<file path="config.mk">
export PLATFORM = ihp-sg13g2
export DESIGN_NAME = dac_write_scheduler
export DESIGN_NICKNAME = d
export VERILOG_FILES = /design/src/rtl/dac_write_scheduler_pkg.sv /design/src/rtl/dac_write_scheduler_btn_debounce.sv /design/src/rtl/dac_write_scheduler.sv
export SDC_FILE = /design/constraint.sdc
export NUM_CORES = 1
export LEC_CHECK = 0
export ABC_AREA = 1
export BUFFER_PORTS_ARGS = -buffer_cell sg13g2_buf_2
export CORE_ASPECT_RATIO = 1.25
export CORE_MARGIN = 25
export CORE_UTILIZATION = 48
export CTS_BUF_LIST = sg13g2_buf_16
export CTS_CLUSTER_SIZE = 8
export DETAILED_ROUTE_END_ITERATION = 8
export PLACE_DENSITY = 0.69
export SYNTH_ARGS = -nofsm -noshare
export SYNTH_HDL_FRONTEND = slang
export SYNTH_SLANG_ARGS = --single-unit
export TNS_END_PERCENT = 5
</file>
<file path="constraint.sdc">
create_clock -name i_clk -period 4.4 [get_ports i_clk]
set_clock_uncertainty 0.05 [all_clocks]
set_input_delay 1.1 -clock i_clk [delete_from_list [all_inputs] [get_ports i_clk]]
set_output_delay 1.1 -clock i_clk [all_outputs]
set_load 0.005 [all_outputs]
</file>
<file path="src/rtl/dac_write_scheduler_pkg.sv">
// Shared types and widths for the DAC8820 write scheduler.
package dac_write_scheduler_pkg;

   localparam int DAC_W          = 16;
   localparam int PERIOD_W       = 28;
   localparam int MODE_W         = 3;
   localparam int MIN_PERIOD_DEF = 8;

   typedef enum logic [2:0] {
      ST_IDLE,
      ST_SETUP,
      ST_WRITE,
      ST_HOLD,
      ST_LOAD
   } wr_state_t;

   // Periods below the write-sequence length (including 0) are raised to the floor.
   function automatic logic [PERIOD_W-1:0] eff_period(input logic [PERIOD_W-1:0] p,
                                                      input logic [PERIOD_W-1:0] p_min);
      return (p < p_min) ? p_min : p;
   endfunction

endpackage

</file>
<file path="src/rtl/dac_write_scheduler_btn_debounce.sv">
// Button synchronizer and debouncer; pulses o_press for one clock on an
// accepted press (released -> pressed) of the active-low button.
module dac_write_scheduler_btn_debounce #(
   parameter int DEB_CYC = 500000
) (
   input  logic i_clk,
   input  logic i_rst,
   input  logic i_btn_n,
   output logic o_press
);

   localparam int                CNT_W    = $clog2(DEB_CYC) + 1;
   localparam logic [CNT_W-1:0]  CNT_LOAD = CNT_W'(DEB_CYC - 1);

   logic [1:0]       r_sync;
   logic             w_sync;
   logic             r_acc;
   logic [CNT_W-1:0] r_cnt;
   logic             r_press;

   assign w_sync  = r_sync[1];
   assign o_press = r_press;

   // Two-flop synchronizer; idles at the released level.
   always_ff @(posedge i_clk or posedge i_rst) begin
      if (i_rst) r_sync <= 2'b11;
      else       r_sync <= {r_sync[0], i_btn_n};
   end

   // Down-counter restarts on agreement; accepted level flips at terminal count.
   always_ff @(posedge i_clk or posedge i_rst) begin
      if (i_rst) begin
         r_acc   <= 1'b1;
         r_cnt   <= CNT_LOAD;
         r_press <= 1'b0;
      end else begin
         r_press <= 1'b0;
         if (w_sync == r_acc) begin
            r_cnt <= CNT_LOAD;
         end else if (r_cnt == '0) begin
            r_acc   <= w_sync;
            r_cnt   <= CNT_LOAD;
            r_press <= ~w_sync;
         end else begin
            r_cnt <= r_cnt - 1'b1;
         end
      end
   end

endmodule

</file>
<file path="src/rtl/dac_write_scheduler.sv">
// DAC8820 write scheduler: tick generation from a shadowed period, one sample
// fetch per tick, CS/WR/LDAC strobe sequencing, overrun flag, and the
// debounced frequency-mode selector.
//
// state    | meaning
// ---------+-------------------------------------------------
// ST_IDLE  | waiting for a tick; tick latches sample and acks
// ST_SETUP | cs_n low, data settling before the write strobe
// ST_WRITE | cs_n and wr_n low for WR_CYC clocks
// ST_HOLD  | wr_n high (data latched), cs_n still low
// ST_LOAD  | cs_n high, ldac_n low for LDAC_CYC clocks
module dac_write_scheduler
   import dac_write_scheduler_pkg::*;
#(
   parameter int WR_CYC     = 2,
   parameter int LDAC_CYC   = 2,
   parameter int MIN_PERIOD = MIN_PERIOD_DEF,
   parameter int DEB_CYC    = 500000
) (
   input  logic                i_clk,
   input  logic                i_rst,
   input  logic                i_btn_n,
   output logic [MODE_W-1:0]   o_mode,
   input  logic [PERIOD_W-1:0] i_period_in,
   input  logic                i_enable,
   input  logic [DAC_W-1:0]    i_sample_in,
   output logic                o_sample_ack,
   output logic [DAC_W-1:0]    o_dac_data,
   output logic                o_cs_n,
   output logic                o_wr_n,
   output logic                o_ldac_n,
   output logic                o_busy,
   output logic                o_overrun,
   input  logic                i_clr_overrun
);

   localparam int STRB_MAX = (WR_CYC > LDAC_CYC) ? WR_CYC : LDAC_CYC;
   localparam int STRB_W   = $clog2(STRB_MAX) + 1;

   logic                w_press;
   logic [MODE_W-1:0]   r_mode;

   logic                r_en_d;
   logic                w_en_rise;
   logic [PERIOD_W-1:0] r_shadow;
   logic [PERIOD_W-1:0] w_period_sel;
   logic [PERIOD_W-1:0] w_period_eff;
   logic [PERIOD_W-1:0] r_cnt;
   logic                w_tick;

   wr_state_t           r_state;
   wr_state_t           w_state_nxt;
   logic [STRB_W-1:0]   r_strb;
   logic [STRB_W-1:0]   w_strb_nxt;
   logic                w_load;

   logic                r_ack;
   logic [DAC_W-1:0]    r_dac;
   logic                r_cs_n;
   logic                r_wr_n;
   logic                r_ldac_n;
   logic                r_ovr;

   dac_write_scheduler_btn_debounce #(
      .DEB_CYC (DEB_CYC)
   ) u_btn_debounce (
      .i_clk   (i_clk),
      .i_rst   (i_rst),
      .i_btn_n (i_btn_n),
      .o_press (w_press)
   );

   // Each accepted press advances the mode, wrapping 7 -> 0.
   always_ff @(posedge i_clk or posedge i_rst) begin
      if (i_rst)        r_mode <= '0;
      else if (w_press) r_mode <= r_mode + 1'b1;
   end

   // On the enable rising edge the live period is used directly so the very
   // first period already honours period_in rather than a stale shadow.
   assign w_en_rise    = i_enable & ~r_en_d;
   assign w_period_sel = w_en_rise ? i_period_in : r_shadow;
   assign w_period_eff = eff_period(w_period_sel, PERIOD_W'(MIN_PERIOD));
   assign w_tick       = i_enable & (r_cnt >= (w_period_eff - PERIOD_W'(1)));

   // Period counter; shadow reloads only at wrap or enable rise.
   always_ff @(posedge i_clk or posedge i_rst) begin
      if (i_rst) begin
         r_en_d   <= 1'b0;
         r_cnt    <= '0;
         r_shadow <= '0;
      end else begin
         r_en_d <= i_enable;
         if (!i_enable) begin
            r_cnt <= '0;
         end else if (w_tick) begin
            r_cnt    <= '0;
            r_shadow <= i_period_in;
         end else begin
            r_cnt <= r_cnt + 1'b1;
            if (w_en_rise) r_shadow <= i_period_in;
         end
      end
   end

   // Write sequence next-state and strobe-length down-counter.
   always_comb begin
      w_state_nxt = r_state;
      w_strb_nxt  = r_strb;
      w_load      = 1'b0;
      case (r_state)
         ST_IDLE: begin
            if (w_tick) begin
               w_state_nxt = ST_SETUP;
               w_load      = 1'b1;
            end
         end
         ST_SETUP: begin
            w_state_nxt = ST_WRITE;
            w_strb_nxt  = STRB_W'(WR_CYC - 1);
         end
         ST_WRITE: begin
            if (r_strb == '0) w_state_nxt = ST_HOLD;
            else              w_strb_nxt  = r_strb - 1'b1;
         end
         ST_HOLD: begin
            w_state_nxt = ST_LOAD;
            w_strb_nxt  = STRB_W'(LDAC_CYC - 1);
         end
         ST_LOAD: begin
            if (r_strb == '0) w_state_nxt = ST_IDLE;
            else              w_strb_nxt  = r_strb - 1'b1;
         end
         default: w_state_nxt = ST_IDLE;
      endcase
   end

   // State register.
   always_ff @(posedge i_clk or posedge i_rst) begin
      if (i_rst) begin
         r_state <= ST_IDLE;
         r_strb  <= '0;
      end else begin
         r_state <= w_state_nxt;
         r_strb  <= w_strb_nxt;
      end
   end

   // Strobes registered from the next state so the DAC pins never glitch;
   // reset forces them high at once, so no partial LDAC can follow a reset.
   always_ff @(posedge i_clk or posedge i_rst) begin
      if (i_rst) begin
         r_ack    <= 1'b0;
         r_dac    <= '0;
         r_cs_n   <= 1'b1;
         r_wr_n   <= 1'b1;
         r_ldac_n <= 1'b1;
      end else begin
         r_ack    <= w_load;
         if (w_load) r_dac <= i_sample_in;
         r_cs_n   <= ~((w_state_nxt == ST_SETUP) || (w_state_nxt == ST_WRITE) ||
                       (w_state_nxt == ST_HOLD));
         r_wr_n   <= (w_state_nxt != ST_WRITE);
         r_ldac_n <= (w_state_nxt != ST_LOAD);
      end
   end

   // Sticky overrun: a dropped tick sets it and takes priority over clear.
   always_ff @(posedge i_clk or posedge i_rst) begin
      if (i_rst)                              r_ovr <= 1'b0;
      else if (w_tick && (r_state != ST_IDLE)) r_ovr <= 1'b1;
      else if (i_clr_overrun)                 r_ovr <= 1'b0;
   end

   assign o_mode       = r_mode;
   assign o_sample_ack = r_ack;
   assign o_dac_data   = r_dac;
   assign o_cs_n       = r_cs_n;
   assign o_wr_n       = r_wr_n;
   assign o_ldac_n     = r_ldac_n;
   assign o_busy       = (r_state != ST_IDLE);
   assign o_overrun    = r_ovr;

endmodule
</file>
==> qor.csv, run 1 <==
stage;metric;value;unit
setup_path;cell mode on critical path;nand2_1;
setup_path;Required @ worst endpoint;4.44;ns
sta;Hold Vio Cnt, Final;0;
routing;Vias/cell;5.644;
sta;Setup TNS;0;ns
sta;max-slew violations;0;
clocking;Clock Latency Late Sink;0.22;ns
power;total power;2.601;mW
placement;RePlAce Congestion;0.5040;
die;Initial Util;49.11;%
synthesis;#FFs+latches synth;110;
sta;RSZ-0062 raised after global routing;false;
setup_path;critical path class;in2reg;
die;die height;223.1;um
routing;WL per Instance;21.18;um
die;total core area;23430;um2
power;P per Cell Area;196.7;nW/um2
cells_and_area;NumNets Final;1043;
global_routing;total track usage;6.786;%
power;VDD IR max;3204;uV
run;max cap viols;0;
run_status;failing checks;fanout limit;
setup_path;Buf+Inv Stages, Crit Path;10;
sta;minimum clock period;4.049;ns
global_routing;number of global-route vias before repair;5556;
global_routing;initial antenna violation count;0;
sta;fmax;0.2469;GHz
synthesis;Cell Area, Synth;11510;um2
routing;drc violations;0;
sta;pins over their fanout limit;1;
clocking;CTS H-tree lvls;4;
routing;Initial DRC Count;246;
clocking;Clock Path Buffers;2;
clocking;root buffer cell;buf_16;
cells_and_area;Antenna Cells;0;
sta;Rel. slew slack;82.35;%
global_routing;largest net degree at the start of global routing;17;
synthesis;Seq/Total Area, Yosys;46.82;%
synthesis;syn avg cell area;13.73;um2
sta;final setup fails;0;
setup_path;Top delay family on crit path;simple AND/OR/NAND/NOR gates;
synthesis;YS warnings;1;
clocking;clock sink count;110;
sta;worst hold slack;0.1420;ns
synthesis;Mapped Cells;838;
synthesis;top cell type's share of synthesized area;46.82;%
routing;routed wire length;21050;um
setup_path;CP Capture Type;flop;
routing;DR pass1 iterations;5;
clocking;CTS Buf Count;17;
clocking;CTS clk-pin slew, worst paths;0.03;ns
die;Die Wd;188.5;um
synthesis;Synth area leader;dfrbpq_1;
clocking;CTS tree;done;
synthesis;synth unique cells;29;
setup_path;CP max FO;7;
routing;routed via count;5610;
synthesis;most frequent cell after synthesis;nand2_1;
cells_and_area;fraction of layout cells with a size suffix above 1;15.90;%
setup_path;Crit-path slowest cell;nand4_1;
cells_and_area;post-route cell area;13220;um2
global_routing;first-pass GRT wire length;33660;um
synthesis;Synth Flop Type;dfrbpq_1;
setup_path;crit path DAT;4.09;ns
die;die area;42060;um2
setup_path;CP peak stage delay;0.17;ns
routing;Routed Antenna Nets;0;
placement;port bufs;73;
global_routing;grt total ovfl;0;
power;Pleak;704.1;nW
synthesis;top cells by count, synth;nand2_1 (239), dfrbpq_1 (110), inv_1 (107), nor2_1 (92), o21ai_1 (57);
synthesis;syn nets;887;
placement;post-place instance area;12310;um2
synthesis;dominant cells by area after synthesis;dfrbpq_1 (47%), nand2_1 (15%), nor2_1 (5.8%);
sta;worst slew pin tran;0.4425;ns
die;Row Count;45;
die;Ports;74;
run_status;status;complete, but fails checks;
setup_path;CP Launch Type;primary input;
placement;dpl ws;-0.06057;ns
die;Tapcells;0;
placement;DP HPWL;17080;um
sta;final setup margin;0.3505;ns
cells_and_area;synthesis-to-finish area growth;14.90;%
worst_hold_path;Hold Crit Class;reg2reg;
sta;Tcrit/Tclk final;92.03;%
worst register-to-register path: cells and delay by family (launching register included):
kind / cells / stage delay, ns
buf+inv: 9 / 0.78
flops: 1 / 0.24
simple gates: 18 / 1.78
compound gates: 4 / 0.35
per-layer routing:
metal / vias up / routed length (um) / track usage, %
Metal1: 3037 / - / -
Metal2: 2479 / 12040 / 18.31
Metal3: 94 / 8441 / 9.836
Metal4: 0 / 567 / 0.07524
Metal5: - / 0 / 0
cell families after synthesis:
kind of cell,count (synthesis),share of synthesized area [%]
compound gates,84,6.683
xor+xnor,10,1.261
buf+inv,138,9.601
flops,110,46.82
simple gates,496,35.63
where the power goes:
| part | switching (mW) | internal, mW |
|---|---|---|
| clock network | 0.281 | 0.559 |
| registers | 0.0160 | 1.43 |
| logic | 0.197 | 0.112 |
cells in the final DEF (no fill, tap or decap), drive strengths merged:
cell / count
nor4: 1
nor2b: 10
nand4: 22
nor3: 41
dfrbpq: 110
and2: 2
inv: 112
xnor2: 8
nand2b: 19
a22oi: 4
a21oi: 23
buf: 182
nand3: 33
nor2: 104
or2: 1
nand3b: 2
nand2: 261
o21ai: 57
xor2: 2
repair_timing:
item,CTS,global route
hold buffers,0,0
resized for setup,0,3
setup buffers,0,14
setup endpoints to repair,0,67
through the flow:
step | cells | utilization [%]
after floorplan | 838 | -
after global placement | 961 | 52.53
after detailed placement | 961 | 52.53
after CTS | 980 | 55.87
after global routing | 994 | 56.43
final | 994 | 56.43
final timing paths:
check	start	end	slack (ns)	depth (start not counted)
max	i_enable	r_shadow[7]	0.35	31
min	u_btn_debounce.r_sync[0]	u_btn_debounce.r_sync[1]	0.14	0
max reg2reg	r_en_d	r_shadow[7]	1.06	31
min reg2reg	u_btn_debounce.r_sync[0]	u_btn_debounce.r_sync[1]	0.14	0
max in group asynchronous	i_rst	r_cnt[21]	2.18	6
min in group asynchronous	i_rst	u_btn_debounce.o_press	1.10	2
cell type report:
cell class	instances	area [um2]
Sequential cell	110	5389
Inverter	110	615.1
Clock buffer	17	771.1
Fill cell	1336	10210
Clock inverter	2	10.89
Timing Repair Buffer	165	1415
Multi-Input combinational cell	590	5022
flip-flops by register name, indices dropped and copies added (netlist names), 2 cells and up:
signal / flops
r_cnt: 28
r_shadow: 28
u_btn_debounce.r_cnt: 20
o_dac_data: 16
o_mode: 3
r_state: 3
r_strb: 2
u_btn_debounce.r_sync: 2
Note: power is estimated with default switching activity, not from simulation.
==> inputs of run 2 (changes only) <==
--- a/config.mk
+++ b/config.mk
@@ -5,15 +5,13 @@
 export SDC_FILE = /design/constraint.sdc
 export NUM_CORES = 1
 export LEC_CHECK = 0
-export ABC_AREA = 1
-export BUFFER_PORTS_ARGS = -buffer_cell sg13g2_buf_2
 export CORE_ASPECT_RATIO = 1.25
 export CORE_MARGIN = 25
 export CORE_UTILIZATION = 48
 export CTS_BUF_LIST = sg13g2_buf_16
 export CTS_CLUSTER_SIZE = 8
 export DETAILED_ROUTE_END_ITERATION = 8
-export PLACE_DENSITY = 0.69
+export DONT_BUFFER_PORTS = 1
 export SYNTH_ARGS = -nofsm -noshare
 export SYNTH_HDL_FRONTEND = slang
 export SYNTH_SLANG_ARGS = --single-unit
==> run 2 against run 1 <==
Effect of this change: the run still ends with fanout limit unresolved; utilization decreased by 5.8 points; critical endpoint is now r_shadow[21]; first-iteration DRC count decreased by 3.3%; setup slack improved by 0.020 ns.
==> qor.csv, run 2 <==
stage;metric;value;unit;change
die;Ports;74;;unchanged
synthesis;YS warnings;1;;unchanged
setup_path;WP depth;14;;-55%
synthesis;synth unique cells;36;;+24%
setup_path;R2R Path Start;r_en_d;;
routing;Routed Antenna Nets;0;;unchanged
global_routing;largest net degree at the start of global routing;17;;unchanged
synthesis;Synth area leader;dfrbpq_1;;
routing;routed via count;5806;;+3.5%
run;max cap viols;0;;unchanged
setup_path;Setup crit start;i_enable;;
setup_path;Worst R2R Path Depth;15;;-52%
placement;port bufs;0;;-100%
placement;DP HPWL;19480;um;+14%
sta;worst slew pin tran;0.3737;ns;-0.06874 ns
die;die area;45770;um2;+8.8%
die;Initial Util;48.59;%;-0.53 points
setup_path;Buf+Inv Stages, Crit Path;2;;-8
setup_path;ordered cell list for the critical path;nor2b_1 -> mux2_1 -> nor4_1 -> nand3_1 -> o21ai_1 -> o21ai_1 -> nand3b_1 -> nand4_1 -> a221oi_1 -> nor4_2 -> o21ai_1 -> buf_8 -> buf_1 -> mux2_1;;
synthesis;most frequent cell after synthesis;dfrbpq_1;;
synthesis;Seq/Total Area, Yosys;41.89;%;-4.9 points
clocking;clock sink count;110;;unchanged
synthesis;#FFs+latches synth;110;;unchanged
routing;routed wire length;24090;um;+14%
synthesis;top cells by count, synth;dfrbpq_1 (110), mux2_1 (83), nor2_1 (73), buf_1 (49), nand2_1 (48);;
setup_path;Crit-path slowest cell;o21ai_1;;
clocking;root buffer cell;buf_16;;
clocking;Clock Path Buffers;2;;unchanged
placement;post-place instance area;12640;um2;+2.7%
cells_and_area;NumNets Final;854;;-18%
setup_path;Top delay family on crit path;simple AND/OR/NAND/NOR gates;;
setup_path;Required @ worst endpoint;4.45;ns;about the same
routing;drc violations;0;;unchanged
cells_and_area;fraction of layout cells with a size suffix above 1;3.727;%;-12 points
clocking;CTS tree;done;;
setup_path;R2R Setup Slk;1.02;ns;-0.04 ns
setup_path;CP peak stage delay;0.36;ns;+0.19 ns
sta;max-slew violations;0;;unchanged
clocking;CTS resizes;0;;unchanged
cells_and_area;commonest non-fill, non-tap cells in the layout;dfrbpq_1 (110), mux2_1 (83), nor2_1 (73), buf_1 (58), nand2_1 (48);;
power;VDD IR max;6022;uV;+88%
synthesis;dominant cells by area after synthesis;dfrbpq_1 (42%), mux2_1 (12%), xnor2_1 (5.0%);;
sta;Setup TNS;0;ns;unchanged
setup_path;cell mode on critical path;o21ai_1;;
cells_and_area;register area;5389;um2;unchanged
setup_path;CP Launch Type;primary input;;
sta;worst hold slack;0.1442;ns;+0.002250 ns
run_status;status;complete, but fails checks;;
die;Die Wd;196.4;um;+4.2%
die;total core area;26480;um2;+13%
setup_path;Critical Path End;r_shadow[21];;
clocking;Clock Latency Late Sink;0.22;ns;about the same
clocking;CTS Hold Buffers Added;0;;unchanged
routing;DR pass1 iterations;4;;-1
synthesis;Synth Flop Type;dfrbpq_1;;
clocking;buffer count from post-CTS setup fixing;0;;unchanged
clocking;CTS clk-pin slew, worst paths;0.03;ns;about the same
cells_and_area;commonest non-fill, non-tap cell in the layout;dfrbpq_1;;
sta;Hold Vio Cnt, Final;0;;unchanged
global_routing;initial antenna violation count;0;;unchanged
power;P per Cell Area;199.4;nW/um2;+1.4%
setup_path;crit path DAT;4.08;ns;about the same
sta;Tcrit/Tclk final;91.59;%;-0.45 points
global_routing;first-pass GRT wire length;38010;um;+13%
routing;Initial DRC Count;238;;-3.3%
clocking;CTS H-tree lvls;4;;unchanged
cells_and_area;Antenna Cells;0;;unchanged
cells_and_area;synthesis-to-finish area growth;4.302;%;
worst_hold_path;Hold Crit Class;reg2reg;;
synthesis;syn avg cell area;16.28;um2;+19%
global_routing;number of global-route vias before repair;5771;;+3.9%
die;Row Count;48;;+6.7%
sta;pins over their fanout limit;1;;unchanged
setup_path;critical path class;in2reg;;
cells_and_area;Fillers;1510;;+13%
sta;Rel. slew slack;85.10;%;+2.7 points
sta;fmax;0.2482;GHz;+0.49%
cells_and_area;Multi-input gate area;6577;um2;+31%
synthesis;top cell type's share of synthesized area;41.89;%;-4.9 points
global_routing;total track usage;7.057;%;+0.27 points
sta;RSZ-0062 raised after global routing;false;;
synthesis;syn nets;839;;-5.4%
routing;WL per Instance;29.93;um;+41%
routing;Vias/cell;7.212;;+28%
sta;minimum clock period;4.030;ns;-0.01971 ns
setup_path;CP max FO;8;;+1
sta;final setup fails;0;;unchanged
die;Tapcells;0;;unchanged
power;Pleak;884.1;nW;+26%
global_routing;grt total ovfl;0;;unchanged
setup_path;Worst R2R End;r_shadow[21];;
run_status;failing checks;fanout limit;;
synthesis;Mapped Cells;790;;-5.7%
cells_and_area;largest registers;r_cnt: 28 flops, r_shadow: 28 flops, u_btn_debounce.r_cnt: 20 flops;;
setup_path;CP Capture Type;flop;;
die;die height;233.0;um;+4.4%
placement;RePlAce Congestion;0.5721;;+14%
cells_and_area;post-route cell area;13420;um2;+1.5%
synthesis;Cell Area, Synth;12860;um2;+12%
clocking;CTS Buf Count;17;;unchanged
[run 2: changes by cell type in the layout (fill, tap and decap cells not counted), sizes merged, moves of 19 or more]
cell | previous run | this run
xor2 | 2 | 21
xnor2 | 8 | 44
and2 | 2 | 22
mux2 | 0 | 84
inv | 112 | 33
buf | 182 | 81
nand2 | 261 | 48
nor3 | 41 | 19
or2 | 1 | 20
nor4 | 1 | 38
nor2 | 104 | 74
[run 2: area by class of cell]
| class | count | share of cell area (%) |
|---|---|---|
| Clock inverter | 2 | 0.08114 |
| Timing Repair Buffer | 64 | 3.732 |
| Inverter | 31 | 1.258 |
| Sequential cell | 110 | 40.16 |
| Clock buffer | 17 | 5.747 |
| Multi-Input combinational cell | 581 | 49.02 |
[run 2: layer usage]
| metal | track usage, % | wire [um] | vias up |
|---|---|---|---|
| Metal5 | 0 | 0 | - |
| Metal4 | 0.02886 | 1028 | 0 |
| Metal3 | 10.61 | 10280 | 192 |
| Metal2 | 18.45 | 12790 | 2744 |
| Metal1 | - | - | 2870 |
[run 2: stage by stage]
stage                     cells  setup WS [ns]  util, %  power [mW]
after global routing        805         0.1030    50.68       2.767
after floorplan             790         0.7880        -       1.777
after global placement      786         0.1559    47.72       1.829
final                       805         0.3702    50.68       2.675
after detailed placement    786         0.1293    47.72       1.839
after CTS                   805         0.3552    50.68       2.691
[run 2: kinds of logic after synthesis]
family | count (synthesis) | share of synthesized area, %
AND/OR/NAND/NOR | 325 | 23.54
flip-flops | 110 | 41.89
AO/OA/AOI/OAI | 107 | 8.390
buffers and inverters | 99 | 6.982
multiplexers | 84 | 11.86
XOR/XNOR | 65 | 7.334
[run 2: where the power goes]
| group | switching (mW) | total [mW] | internal (mW) |
|---|---|---|---|
| logic | 0.166 | 0.309 | 0.142 |
| registers | 0.0518 | 1.52 | 1.47 |
| clock network | 0.286 | 0.845 | 0.559 |
[run 2: worst min path at each step]
stage                                        start                       end  slack, ns  depth (start not counted)
after floorplan           u_btn_debounce.r_sync[0]  u_btn_debounce.r_sync[1]       0.13                          0
after global placement    u_btn_debounce.r_sync[0]  u_btn_debounce.r_sync[1]       0.14                          0
after detailed placement  u_btn_debounce.r_sync[0]  u_btn_debounce.r_sync[1]       0.14                          0
after CTS                 u_btn_debounce.r_sync[0]  u_btn_debounce.r_sync[1]       0.15                          0
after global routing      u_btn_debounce.r_sync[0]  u_btn_debounce.r_sync[1]       0.15                          0
final                     u_btn_debounce.r_sync[0]  u_btn_debounce.r_sync[1]       0.14                          0
